`src/rtl/conf_reg_sink.sv`:
```
// CONF channel responder: buffers (c_addr, c_data) beats in a FIFO and commits them to a register bank.
// Optional error counter (err_cnt/err_clr) is built when CONF_ERR_CNT_EN is defined.
module conf_reg_sink #(
    parameter int unsigned c_addr_WIDTH = 8,
    parameter int unsigned c_data_WIDTH = 32,
    parameter int unsigned NUM_REGS     = 16,
    parameter int unsigned FIFO_DEPTH   = 4
) (
    input  logic                          clk,
    input  logic                          rst,
    input  logic                          c_valid,
    input  logic [c_addr_WIDTH-1:0]       c_addr,
    input  logic [c_data_WIDTH-1:0]       c_data,
    output logic                          c_ready,
    input  logic                          apply_en,
    input  logic [c_addr_WIDTH-1:0]       rd_addr,
    output logic [c_data_WIDTH-1:0]       rd_data,
    output logic                          cfg_update,
    output logic [c_addr_WIDTH-1:0]       upd_addr,
    output logic                          err_addr,
    output logic [$clog2(FIFO_DEPTH):0]   fifo_level
`ifdef CONF_ERR_CNT_EN
    ,
    input  logic                          err_clr,
    output logic [15:0]                   err_cnt
`endif
);

    localparam int unsigned PTR_W  = (FIFO_DEPTH > 1) ? $clog2(FIFO_DEPTH) : 1;
    localparam int unsigned LVL_W  = $clog2(FIFO_DEPTH) + 1;
    localparam int unsigned IDX_W  = (NUM_REGS > 1) ? $clog2(NUM_REGS) : 1;
    localparam int unsigned AEXT_W = c_addr_WIDTH + 1;

    // Address bound extended by one bit so NUM_REGS == 2**c_addr_WIDTH still fits.
    localparam logic [AEXT_W-1:0] NUM_REGS_A = AEXT_W'(NUM_REGS);
    localparam logic [LVL_W-1:0]  DEPTH_L    = LVL_W'(FIFO_DEPTH);

    logic [c_addr_WIDTH-1:0] fifo_addr [FIFO_DEPTH];
    logic [c_data_WIDTH-1:0] fifo_data [FIFO_DEPTH];
    logic [c_data_WIDTH-1:0] bank      [NUM_REGS];

    logic [PTR_W-1:0]        wr_ptr;
    logic [PTR_W-1:0]        rd_ptr;
    logic [LVL_W-1:0]        count;
    logic [LVL_W-1:0]        count_nxt;

    logic                    push_c;
    logic                    pop_c;
    logic                    head_ok_c;
    logic                    rd_ok_c;
    logic [c_addr_WIDTH-1:0] head_addr_c;
    logic [c_data_WIDTH-1:0] head_data_c;

    // Handshake, pop decision and next occupancy.
    always_comb begin
        push_c      = c_valid && c_ready;
        pop_c       = (count != '0) && apply_en;
        head_addr_c = fifo_addr[rd_ptr];
        head_data_c = fifo_data[rd_ptr];
        head_ok_c   = {1'b0, head_addr_c} < NUM_REGS_A;
        rd_ok_c     = {1'b0, rd_addr} < NUM_REGS_A;
        count_nxt   = count;
        case ({push_c, pop_c})
            2'b10:   count_nxt = count + LVL_W'(1);
            2'b01:   count_nxt = count - LVL_W'(1);
            default: count_nxt = count;
        endcase
    end

    // FIFO control; c_ready looks only at next occupancy, so a pop never frees a same-edge push.
    always_ff @(posedge clk) begin
        if (rst) begin
            wr_ptr     <= '0;
            rd_ptr     <= '0;
            count      <= '0;
            c_ready    <= 1'b0;
            fifo_level <= '0;
        end else begin
            if (push_c) wr_ptr <= wr_ptr + PTR_W'(1);
            if (pop_c)  rd_ptr <= rd_ptr + PTR_W'(1);
            count      <= count_nxt;
            c_ready    <= count_nxt < DEPTH_L;
            fifo_level <= count_nxt;
        end
    end

    // FIFO payload storage.
    always_ff @(posedge clk) begin
        if (push_c) begin
            fifo_addr[wr_ptr] <= c_addr;
            fifo_data[wr_ptr] <= c_data;
        end
    end

    // Register bank, commit pulses and readback.
    always_ff @(posedge clk) begin
        if (rst) begin
            for (int unsigned i = 0; i < NUM_REGS; i++) bank[i] <= '0;
            rd_data    <= '0;
            cfg_update <= 1'b0;
            upd_addr   <= '0;
            err_addr   <= 1'b0;
        end else begin
            if (pop_c && head_ok_c) begin
                bank[head_addr_c[IDX_W-1:0]] <= head_data_c;
                upd_addr <= head_addr_c;
            end
            cfg_update <= pop_c && head_ok_c;
            err_addr   <= pop_c && !head_ok_c;
            rd_data    <= rd_ok_c ? bank[rd_addr[IDX_W-1:0]] : '0;
        end
    end

`ifdef CONF_ERR_CNT_EN
    // Saturating count of discarded beats; clear wins over a coincident error.
    always_ff @(posedge clk) begin
        if (rst || err_clr) begin
            err_cnt <= '0;
        end else if (pop_c && !head_ok_c && (err_cnt != 16'hFFFF)) begin
            err_cnt <= err_cnt + 16'd1;
        end
    end
`endif

endmodule
```
`config.mk`:
```
export PLATFORM = ihp-sg13g2
export DESIGN_NAME = conf_reg_sink
export DESIGN_NICKNAME = d
export VERILOG_FILES = /design/src/rtl/conf_reg_sink.sv
export SDC_FILE = /design/constraint.sdc
export NUM_CORES = 1
export LEC_CHECK = 0
export BUFFER_PORTS_ARGS = -buffer_cell sg13g2_buf_2
export CORE_MARGIN = 20
export CORE_UTILIZATION = 61
export DETAILED_ROUTE_END_ITERATION = 10
export HOLD_SLACK_MARGIN = 0.15
export PLACE_DENSITY = 0.91
export REMOVE_ABC_BUFFERS = 1
export SKIP_LAST_GASP = 1
export SLEW_MARGIN = 20
export SYNTH_ARGS = -nofsm -noshare
export SYNTH_HDL_FRONTEND = slang
export SYNTH_SLANG_ARGS = --single-unit
```
`constraint.sdc`:
```
create_clock -name clk -period 1.8 [get_ports clk]
set_input_delay 0.09 -clock clk [delete_from_list [all_inputs] [get_ports clk]]
set_output_delay 0.09 -clock clk [all_outputs]
set_load 0.02 [all_outputs]
```
==> out/metrics.csv, run 1 <==
metric,value,unit
Metal3 Track Usage GR,18.6,%
die area,0.134,mm^2
VDD IR-drop max,8.71,mV
final worst setup slack,51.6,ps
Layout area overhead,19.3,%
DRC errors left,0,
clock sinks,724,
"commonest cells after routing, fill and taps aside","dfrbpq_1, tiehi, mux2_1",
YS warnings,1,
placed insts,3498,
GR Layer Usage Metal4,0.412,%
root buffer cell,buf_16,
status,finished with violations,
"most used cell, CP",buf_2,
CP arrival,1980,ps
final wirelength,129,mm
Post-Syn Area,0.0646,mm^2
Final Hold Vio Count,0,
CP max stage cell,mux4_1,
Critical Path RT,2030,ps
RSZ-0062 raised after global routing,yes,
hold_ws,187,ps
CTS tree,built,
max_slew headroom,78.9,%
failing checks,max-fanout violations,
Period minus WS final,1750,ps
Placer Congestion,0.494,
Die Height,365,um
CP max stage delay,320,ps
number of port buffers,97,
Hold Path Origin,rd_addr[3],
drt via density,6.27,
Most Crowded Layer GR,Metal2,
final core utilization,73.8,%
"Seq/Total Area, Yosys",54.9,%
DP HPWL,90.8,mm
max-fanout violation count,1,
WL/cell,35.1,um
Well Taps,0,
first-pass GRT wire length,192,mm
vias in the first global route,24176,
final slew viol count,0,
Max-cap violations,0,
Clock Skew,17.2,ps
gr ovfl total,0,
WS Path Type,flip-flop to flip-flop,
TritonCTS Buffers,108,
pwr dens,521,mW/mm^2
ANT nets after route,0,
total negative slack,0,ps
Syn Area/Cell,25.1,um^2
crit path cell chain,"buf_2, mux4_1, nor2b_1, nand4_1, buf_4, buf_2, mux2_1",
antenna cells,0,
Finish-stage setup viols,0,
Worst Setup Start Kind,flip-flop,
core region area,0.104,mm^2
"CP delay by family, top",buffers and inverters,
Total GRT Usage,12.4,%
Hold WC Path Type,input port to flip-flop,
Final Cycle Share,97.1,%
initial core utilization,61.9,%
worst-path maximum fanout,8,
Core Rows,85,
nets,3712,
CTS max path bufs,3,
Netlist cell types,30,
f_max,0.572,GHz
CP Buf/Inv Count,3,
layout cell share with drive strength beyond 1,9.58,%
"flops & latches, synth",724,
Setup WS pre-CTS,23.6,ps
largest net degree at the start of global routing,17,
antenna violations before repair,1,
Final Non-Filler Cells,3664,
Leak,2350,nW
DR pass1 iterations,5,
initial DRC count,1373,
Metal2 Resource Use GR,32.1,%
Ports,98,
DR vias,22956,
worst slew pin tran,529,ps
H-tree Lvls,4,
Worst-Skew Late Latency,350,ps
cells after synthesis,2574,
CP endpoint kind,flip-flop,
clk slew on worst S/H paths,20,ps
Die W,365,um
==> cells by family (layout without fill, tap and decap cells) <==
logic type      count (synthesis)  in the layout  synth area share (%)
other cells                     1            724                0.0112
flops                         724            724                  54.9
mux                           889            889                  30.5
xor+xnor                        6              6                 0.135
compound gates                 33             33                 0.472
simple gates                  636            636                  9.00
buf+inv                       285            652                  4.97
==> through the flow <==
| stage | cell area (um^2) | power, mW |
|---|---|---|
| after global placement | 71100 | 26.0 |
| final | 77100 | 40.2 |
| after CTS | 76900 | 40.0 |
| after floorplan | 66700 | 25.0 |
| after global routing | 77100 | 40.9 |
| after detailed placement | 71100 | 26.2 |
==> sequential cells by signal (all words and copies together), names as in the netlist, named ones only <==
| signal | count |
|---|---|
| fifo_addr | 32 |
| wr_ptr | 2 |
| rd_ptr | 2 |
| err_addr | 1 |
| upd_addr | 8 |
| bank | 512 |
| cfg_update | 1 |
| fifo_data | 128 |
| rd_data | 32 |
| c_ready | 1 |
| count | 3 |
==> power breakdown <==
part / switching [mW] / internal, mW
clock: 4.79 / 9.11
sequential: 0.321 / 22.9
combinational: 1.67 / 1.39
total: 6.78 / 33.4
==> worst register-to-register path: stages (launching register included) <==
cell and delay (ps):
dfrbpq_1 230, buf_2 140, mux4_1 320, nor2b_1 180
nand4_1 200, buf_4 170, buf_2 200, mux2_1 190
==> layer usage <==
metal   vias to the layer above  wire length [um]
Metal1                    11258                 -
Metal2                    10994             70000
Metal3                      687             53100
Metal4                       17              5530
Metal5                        -               170
==> what timing repair did <==
item                       4_1_cts  5_1_grt
hold endpoints to repair       169        0
hold buffers                    42        0
resized for setup                0       11
setup endpoints to repair        0      176
setup buffers                    0       10
==> area by class of cell <==
| type | count | area (um^2) |
|---|---|---|
| clock buffer | 113 | 5130 |
| clock inverter | 1 | 10.9 |
| fill | 3677 | 27300 |
| inverter | 6 | 32.7 |
| multi-input combinational | 1564 | 25900 |
| sequential | 724 | 35500 |
| tie | 724 | 5250 |
| timing repair buffer | 532 | 5270 |
==> Yosys cell counts <==
| master | number | share of area, % |
|---|---|---|
| dfrbpq_1 | 724 | 55 |
| mux2_1 | 710 | 20 |
| nor2b_1 | 527 | 7.4 |
| mux4_1 | 179 | 11 |
| buf_1 | 176 | 2.0 |
| buf_2 | 39 | 0.55 |
| buf_4 | 32 | 0.72 |
| a21oi_1 | 26 | 0.37 |
| nand2_1 | 24 | 0.27 |
| nand2b_1 | 21 | 0.29 |
| buf_8 | 17 | 0.62 |
| buf_16 | 15 | 1.1 |
| nand4_1 | 11 | 0.19 |
| nor2_1 | 11 | 0.12 |
| nor4_1 | 9 | 0.15 |
| and2_1 | 8 | 0.11 |
| inv_1 | 6 | 0.051 |
| nand3_1 | 6 | 0.084 |
| nor3_1 | 6 | 0.084 |
| o21ai_1 | 6 | 0.084 |
| or4_1 | 5 | 0.11 |
| xnor2_1 | 5 | 0.11 |
| and4_1 | 3 | 0.067 |
| or3_1 | 2 | 0.039 |
| a221oi_1 | 1 | 0.022 |
| nor2_2 | 1 | 0.017 |
| nor2b_2 | 1 | 0.020 |
| nor4_2 | 1 | 0.034 |
| tiehi | 1 | 0.011 |
| xor2_1 | 1 | 0.022 |
==> path summary, 6_finish.rpt <==
| path | end | slack, ps | cells after the start |
|---|---|---|---|
| min reg2reg | upd_addr[4] | 280 | 1 |
| min | rd_data[0] | 190 | 4 |
| max reg2reg | bank[11][30] | 50 | 7 |
| max | bank[11][30] | 50 | 7 |
No activity file was read; power rests on OpenSTA's default activity.
==> inputs of run 2 (changes only) <==
--- a/config.mk
+++ b/config.mk
@@ -7,11 +7,12 @@
 export LEC_CHECK = 0
 export BUFFER_PORTS_ARGS = -buffer_cell sg13g2_buf_2
 export CORE_MARGIN = 20
-export CORE_UTILIZATION = 61
+export CORE_UTILIZATION = 40
 export DETAILED_ROUTE_END_ITERATION = 10
 export HOLD_SLACK_MARGIN = 0.15
-export PLACE_DENSITY = 0.91
+export PLACE_DENSITY = 0.66
 export REMOVE_ABC_BUFFERS = 1
+export SETUP_SLACK_MARGIN = 0.5
 export SKIP_LAST_GASP = 1
 export SLEW_MARGIN = 20
 export SYNTH_ARGS = -nofsm -noshare
==> run 2 against run 1 <==
Net effect: final cell count is 3.5% higher; clock skew up 20 ps; sequential share of layout area decreased by 3.2 points; critical endpoint is now bank[1][29]; power grew 0.31%; the flow still finishes with violations (max-fanout violations); combinational power is 4% higher; sequential power hardly changed; routed wire length shrank 5.3%; critical path depth increased by 3.
==> out/metrics.csv, run 2 (synthesis results as in run 1) <==
metric,value,unit,change
Die Height,442,um,+21%
number of port buffers,97,,unchanged
RSZ-0062 raised after global routing,yes,,
nets,3841,,+3.5%
first-pass GRT wire length,180,mm,-6.6%
biggest regs,"bank (512), fifo_data (128)",,
Critical Path RT,2050,ps,+20 ps
H-tree Lvls,4,,unchanged
CP arrival,1960,ps,-20 ps
ANT nets after route,0,,unchanged
pwr dens,486,mW/mm^2,-6.6%
"most common cell after layout, fill and taps aside",tiehi,,
clk slew on worst S/H paths,30,ps,about the same
drt via density,5.66,,-9.6%
Well Taps,0,,unchanged
"Power, Total",40.3,mW,+0.31%
Leak,5470,nW,+130%
WS Path Type,flip-flop to flip-flop,,
antenna cells,0,,unchanged
die area,0.195,mm^2,+46%
root buffer cell,buf_16,,
vias in the first global route,23538,,-2.6%
layout cell share with drive strength beyond 1,13.7,%,+4.1 points
max_slew headroom,86.8,%,+7.8 points
CP Buf/Inv Count,6,,+3
initial DRC count,905,,-34%
clock sinks,724,,unchanged
Ports,98,,unchanged
DR vias,21473,,-6.5%
failing checks,max-fanout violations,,
DR pass1 iterations,4,,-1
hold_ws,211,ps,+23.9 ps
DRC errors left,0,,unchanged
status,finished with violations,,
"most used cell, CP",buf_8,,
CP endpoint kind,flip-flop,,
Max-cap violations,0,,unchanged
DP HPWL,86.7,mm,-4.4%
final wirelength,122,mm,-5.3%
Worst-Skew Late Latency,370,ps,+20 ps
Hold WC Path Type,input port to flip-flop,,
final slew viol count,0,,unchanged
initial core utilization,40.6,%,-21 points
max-fanout violation count,1,,unchanged
Final Cycle Share,95.1,%,-2.0 points
VDD IR-drop max,11.7,mV,+35%
largest net degree at the start of global routing,17,,unchanged
Total GRT Usage,7.93,%,-4.5 points
Placer Congestion,0.485,,-1.7%
"CP delay by family, top",buffers and inverters,,
Core Rows,105,,+24%
TritonCTS Buffers,108,,unchanged
CTS max path bufs,3,,unchanged
Finish-stage setup viols,0,,unchanged
CP max stage delay,270,ps,-50 ps
Clock Skew,37.4,ps,+20.2 ps
Die W,442,um,+21%
f_max,0.584,GHz,+2.1%
final instance area,0.0828,mm^2,+7.4%
Period minus WS final,1710,ps,-36.4 ps
CP max stage cell,dfrbpq_1,,
placed inst area,0.0713,mm^2,+0.24%
antenna violations before repair,1,,unchanged
worst slew pin tran,332,ps,-197 ps
worst-path maximum fanout,8,,unchanged
Layout area overhead,28.2,%,
Final Hold Vio Count,0,,unchanged
core region area,0.159,mm^2,+53%
Worst Setup Start Kind,flip-flop,,
Reg with most FFs,bank,,
"commonest cells after routing, fill and taps aside","tiehi, dfrbpq_1, mux2_1",,
CTS tree,built,,
gr ovfl total,0,,unchanged
max FFs per register,512,,unchanged
crit path cell chain,"buf_8, mux4_1, buf_2, nor2_2, nand4_1, buf_8, buf_8, buf_16, buf_16, mux2_1",,
final core utilization,52.0,%,-22 points
WL/cell,32.1,um,-8.5%
Worst R2R Setup Slack,90,ps,+40 ps
==> run 2: repair_timing <==
action	in CTS	in global routing
endpoints found under the hold margin	182	25
pin swaps	17	9
hold buffers	45	9
setup buffers	52	68
setup endpoints to repair	566	564
resized for setup	272	135
==> run 2: worst paths after layout <==
check	start	to	cells past startpoint
setup / recovery	flip-flop	bank[1][29]	10
hold / removal	rst	upd_addr[4]	3
setup reg to reg	flip-flop	bank[1][29]	10
hold reg to reg	upd_addr[4]	upd_addr[4]	1
==> run 2: layer usage <==
metal   vias to the layer above  global-route usage, %  routed length [um]
Metal5                        -                      0                  44
Metal4                        3                      0                 795
Metal3                      134                   13.6               56000
Metal2                     9796                   18.5               65000
Metal1                    11540                      -                   -
==> run 2: through the flow <==
| step | worst slack [ps] | TNS [ps] | cells |
|---|---|---|---|
| 2_1_floorplan | -2680 | -1147590 | 3018 |
| 3_3_place_gp | 36.1 | 0 | 3505 |
| 3_5_place_dp | 56.5 | 0 | 3505 |
| 4_1_cts | 253 | 0 | 3716 |
| 5_1_grt | 66.1 | 0 | 3793 |
| 6_report | 88.0 | 0 | 3793 |
==> run 2: cell type report <==
cell class | count | area [um^2]
Clock buffer | 113 | 5130
Inverter | 6 | 32.7
Multi-Input combinational cell | 1564 | 26000
Tie cell | 724 | 5250
Fill cell | 8148 | 76500
Sequential cell | 724 | 35500
Clock inverter | 1 | 10.9
Timing Repair Buffer | 661 | 10900
==> run 2: worst min-delay path: cells and delay by family <==
kind | cells | cell delay (ps)
buffers and inverters | 1 | 160
AO/OA/AOI/OAI | 1 | 150
AND/OR/NAND/NOR | 1 | 100
==> run 2: power by group <==
group	internal [mW]	total [mW]	switching, mW
Clock	9.11	13.9	4.81
Combinational	1.56	3.18	1.62
Sequential	22.9	23.2	0.295
Total	33.5	40.3	6.73
==> inputs of run 3 (changes only) <==
--- a/config.mk
+++ b/config.mk
@@ -10,7 +10,7 @@
 export CORE_UTILIZATION = 40
 export DETAILED_ROUTE_END_ITERATION = 10
 export HOLD_SLACK_MARGIN = 0.15
-export PLACE_DENSITY = 0.66
+export PLACE_DENSITY = 0.58
 export REMOVE_ABC_BUFFERS = 1
 export SETUP_SLACK_MARGIN = 0.5
 export SKIP_LAST_GASP = 1
==> run 3 against run 2 <==
Net effect: the flow still finishes with violations (max-fanout violations); clock power about the same; die area unchanged; critical path depth decreased by 2; non-clock buffer count decreased by 40; clock skew decreased by 27 ps; routed wire length increased by 9.8%; design area decreased by 0.68%; setup slack improved by 120 ps; register-to-register slack improved by 120 ps; first-iteration DRC count decreased by 12%; maximum frequency increased by 7.5%; critical path type unchanged; largest cell class unchanged.
==> out/metrics.csv, run 3 (synthesis results as in run 1) <==
metric,value,unit,change
Setup WS pre-CTS,25.3,ps,-31.2 ps
root buffer cell,buf_16,,
VDD IR-drop max,5.99,mV,-49%
initial DRC count,800,,-12%
Hold Path Depth,5,,+2
biggest regs,"bank (512), fifo_data (128)",,
largest net degree at the start of global routing,17,,unchanged
CP endpoint kind,flip-flop,,
Layout area overhead,27.3,%,
CP max stage delay,290,ps,+20 ps
WL/cell,35.7,um,+11%
Placer Congestion,0.487,,+0.27%
DRC errors left,0,,unchanged
final worst setup slack,207,ps,+119 ps
number of port buffers,97,,unchanged
pwr dens,491,mW/mm^2,+0.96%
Die W,442,um,unchanged
H-tree Lvls,4,,unchanged
DR vias,21752,,+1.3%
placed insts,3501,,-0.11%
"CP delay by family, top",buffers and inverters,,
antenna violations before repair,1,,unchanged
initial core utilization,40.6,%,unchanged
gr ovfl total,0,,unchanged
first-pass GRT wire length,195,mm,+8.4%
core region area,0.159,mm^2,unchanged
max-fanout violation count,1,,unchanged
failing checks,max-fanout violations,,
reg-to-reg endpoint,bank[10][28],,
antenna cells,0,,unchanged
layout cell share with drive strength beyond 1,13.3,%,-0.33 points
worst-path maximum fanout,7,,-1
TritonCTS Buffers,108,,unchanged
Critical Path RT,2030,ps,-20 ps
hold_ws,204,ps,-7.23 ps
Worst R2R Setup Slack,210,ps,+120 ps
Hold Path Origin,rd_addr[4],,
RSZ-0062 raised after global routing,yes,,
Finish-stage setup viols,0,,unchanged
CP max stage cell,mux4_1,,
clk slew on worst S/H paths,20,ps,about the same
"most common cell after layout, fill and taps aside",tiehi,,
Final Hold Vio Count,0,,unchanged
CP arrival,1830,ps,-130 ps
die area,0.195,mm^2,unchanged
"commonest cells after routing, fill and taps aside","tiehi, dfrbpq_1, mux2_1",,
total negative slack,0,ps,unchanged
Die Height,442,um,unchanged
Period minus WS final,1590,ps,-119 ps
crit path cell chain,"or4_1, mux4_1, buf_1, nor4_2, buf_8, buf_8, buf_16, mux2_1",,
clock sinks,724,,unchanged
status,finished with violations,,
max_slew headroom,87.7,%,+0.91 points
drt via density,5.80,,+2.4%
final wirelength,134,mm,+9.8%
"most used cell, CP",buf_8,,
Hold WC Path Type,input port to flip-flop,,
reg2reg start,fifo_addr[3][5],,
Worst Setup Start Kind,flip-flop,,
Well Taps,0,,unchanged
Ports,98,,unchanged
vias in the first global route,24157,,+2.6%
Final Cycle Share,88.5,%,-6.6 points
DP HPWL,96.2,mm,+11%
Core Rows,105,,unchanged
Max-cap violations,0,,unchanged
max FFs per register,512,,unchanged
Leak,5470,nW,+0.13%
Total GRT Usage,8.74,%,+0.81 points
CTS max path bufs,3,,unchanged
Clock Skew,10.8,ps,-26.6 ps
Reg with most FFs,bank,,
worst slew pin tran,309,ps,-22.8 ps
ANT nets after route,0,,unchanged
nets,3801,,-1.0%
Worst-Skew Late Latency,350,ps,-20 ps
DR pass1 iterations,5,,+1
f_max,0.628,GHz,+7.5%
WS Path Type,flip-flop to flip-flop,,
Hold EP,rd_data[2],,
CTS tree,built,,
R2R cell count,8,,-2
Final Non-Filler Cells,3753,,-1.1%
CP Buf/Inv Count,4,,-2
final slew viol count,0,,unchanged
-- run 3: per-layer routing --
metal   track usage [%]  wire length [um]  vias up
Metal2             20.4             70500    10147
Metal3             15.0             62500      154
Metal5                0                 0        -
Metal4           0.0213               864        0
Metal1                -                 -    11451
-- run 3: worst max path at each step --
stage	from	to	slack, ps	cells after the start
final	fifo_addr[3][5]	bank[10][28]	210	8
after global routing	fifo_addr[3][5]	bank[14][21]	110	8
after CTS	flip-flop	bank[12][29]	210	7
after detailed placement	flip-flop	bank[12][0]	30	6
after global placement	flip-flop	bank[12][13]	30	6
after floorplan	flip-flop	bank[12][0]	-2680	4
-- run 3: power by group --
part / internal (mW) / switching, mW
clock network: 9.11 / 4.87
logic: 1.56 / 1.66
registers: 22.9 / 0.303
total: 33.5 / 6.83
-- run 3: final cells by class --
type	instances	area, um^2
Timing Repair Buffer	621	10300
Fill cell	8268	77000
Clock inverter	1	10.9
Clock buffer	113	5130
Tie cell	724	5250
Multi-Input combinational cell	1564	26000
Sequential cell	724	35500
Inverter	6	32.7
-- run 3: worst reg2reg max path: stages (launching register included) --
cell and delay [ps]:
dfrbpq_2 190, or4_1 220, mux4_1 290, buf_1 110
nor4_2 180, buf_8 170, buf_8 100, buf_16 70
mux2_1 150
-- run 3: repair_timing --
| item | in CTS | in global routing |
|---|---|---|
| endpoints found under the setup margin | 558 | 600 |
| endpoints found under the hold margin | 176 | 0 |
| setup buffers | 65 | 27 |
| pin swaps | 12 | 13 |
| hold buffers | 46 | 0 |
| resized for setup | 242 | 137 |
-- run 3: per-stage QoR --
stage | area, um^2 | utilization (%) | power (mW)
CTS | 80100 | 50.3 | 40.5
global placement | 71300 | 44.8 | 26.2
global route | 82200 | 51.6 | 41.4
finish | 82200 | 51.6 | 40.4
floorplan | 66700 | - | 25.0
detailed placement | 71300 | 44.8 | 26.3
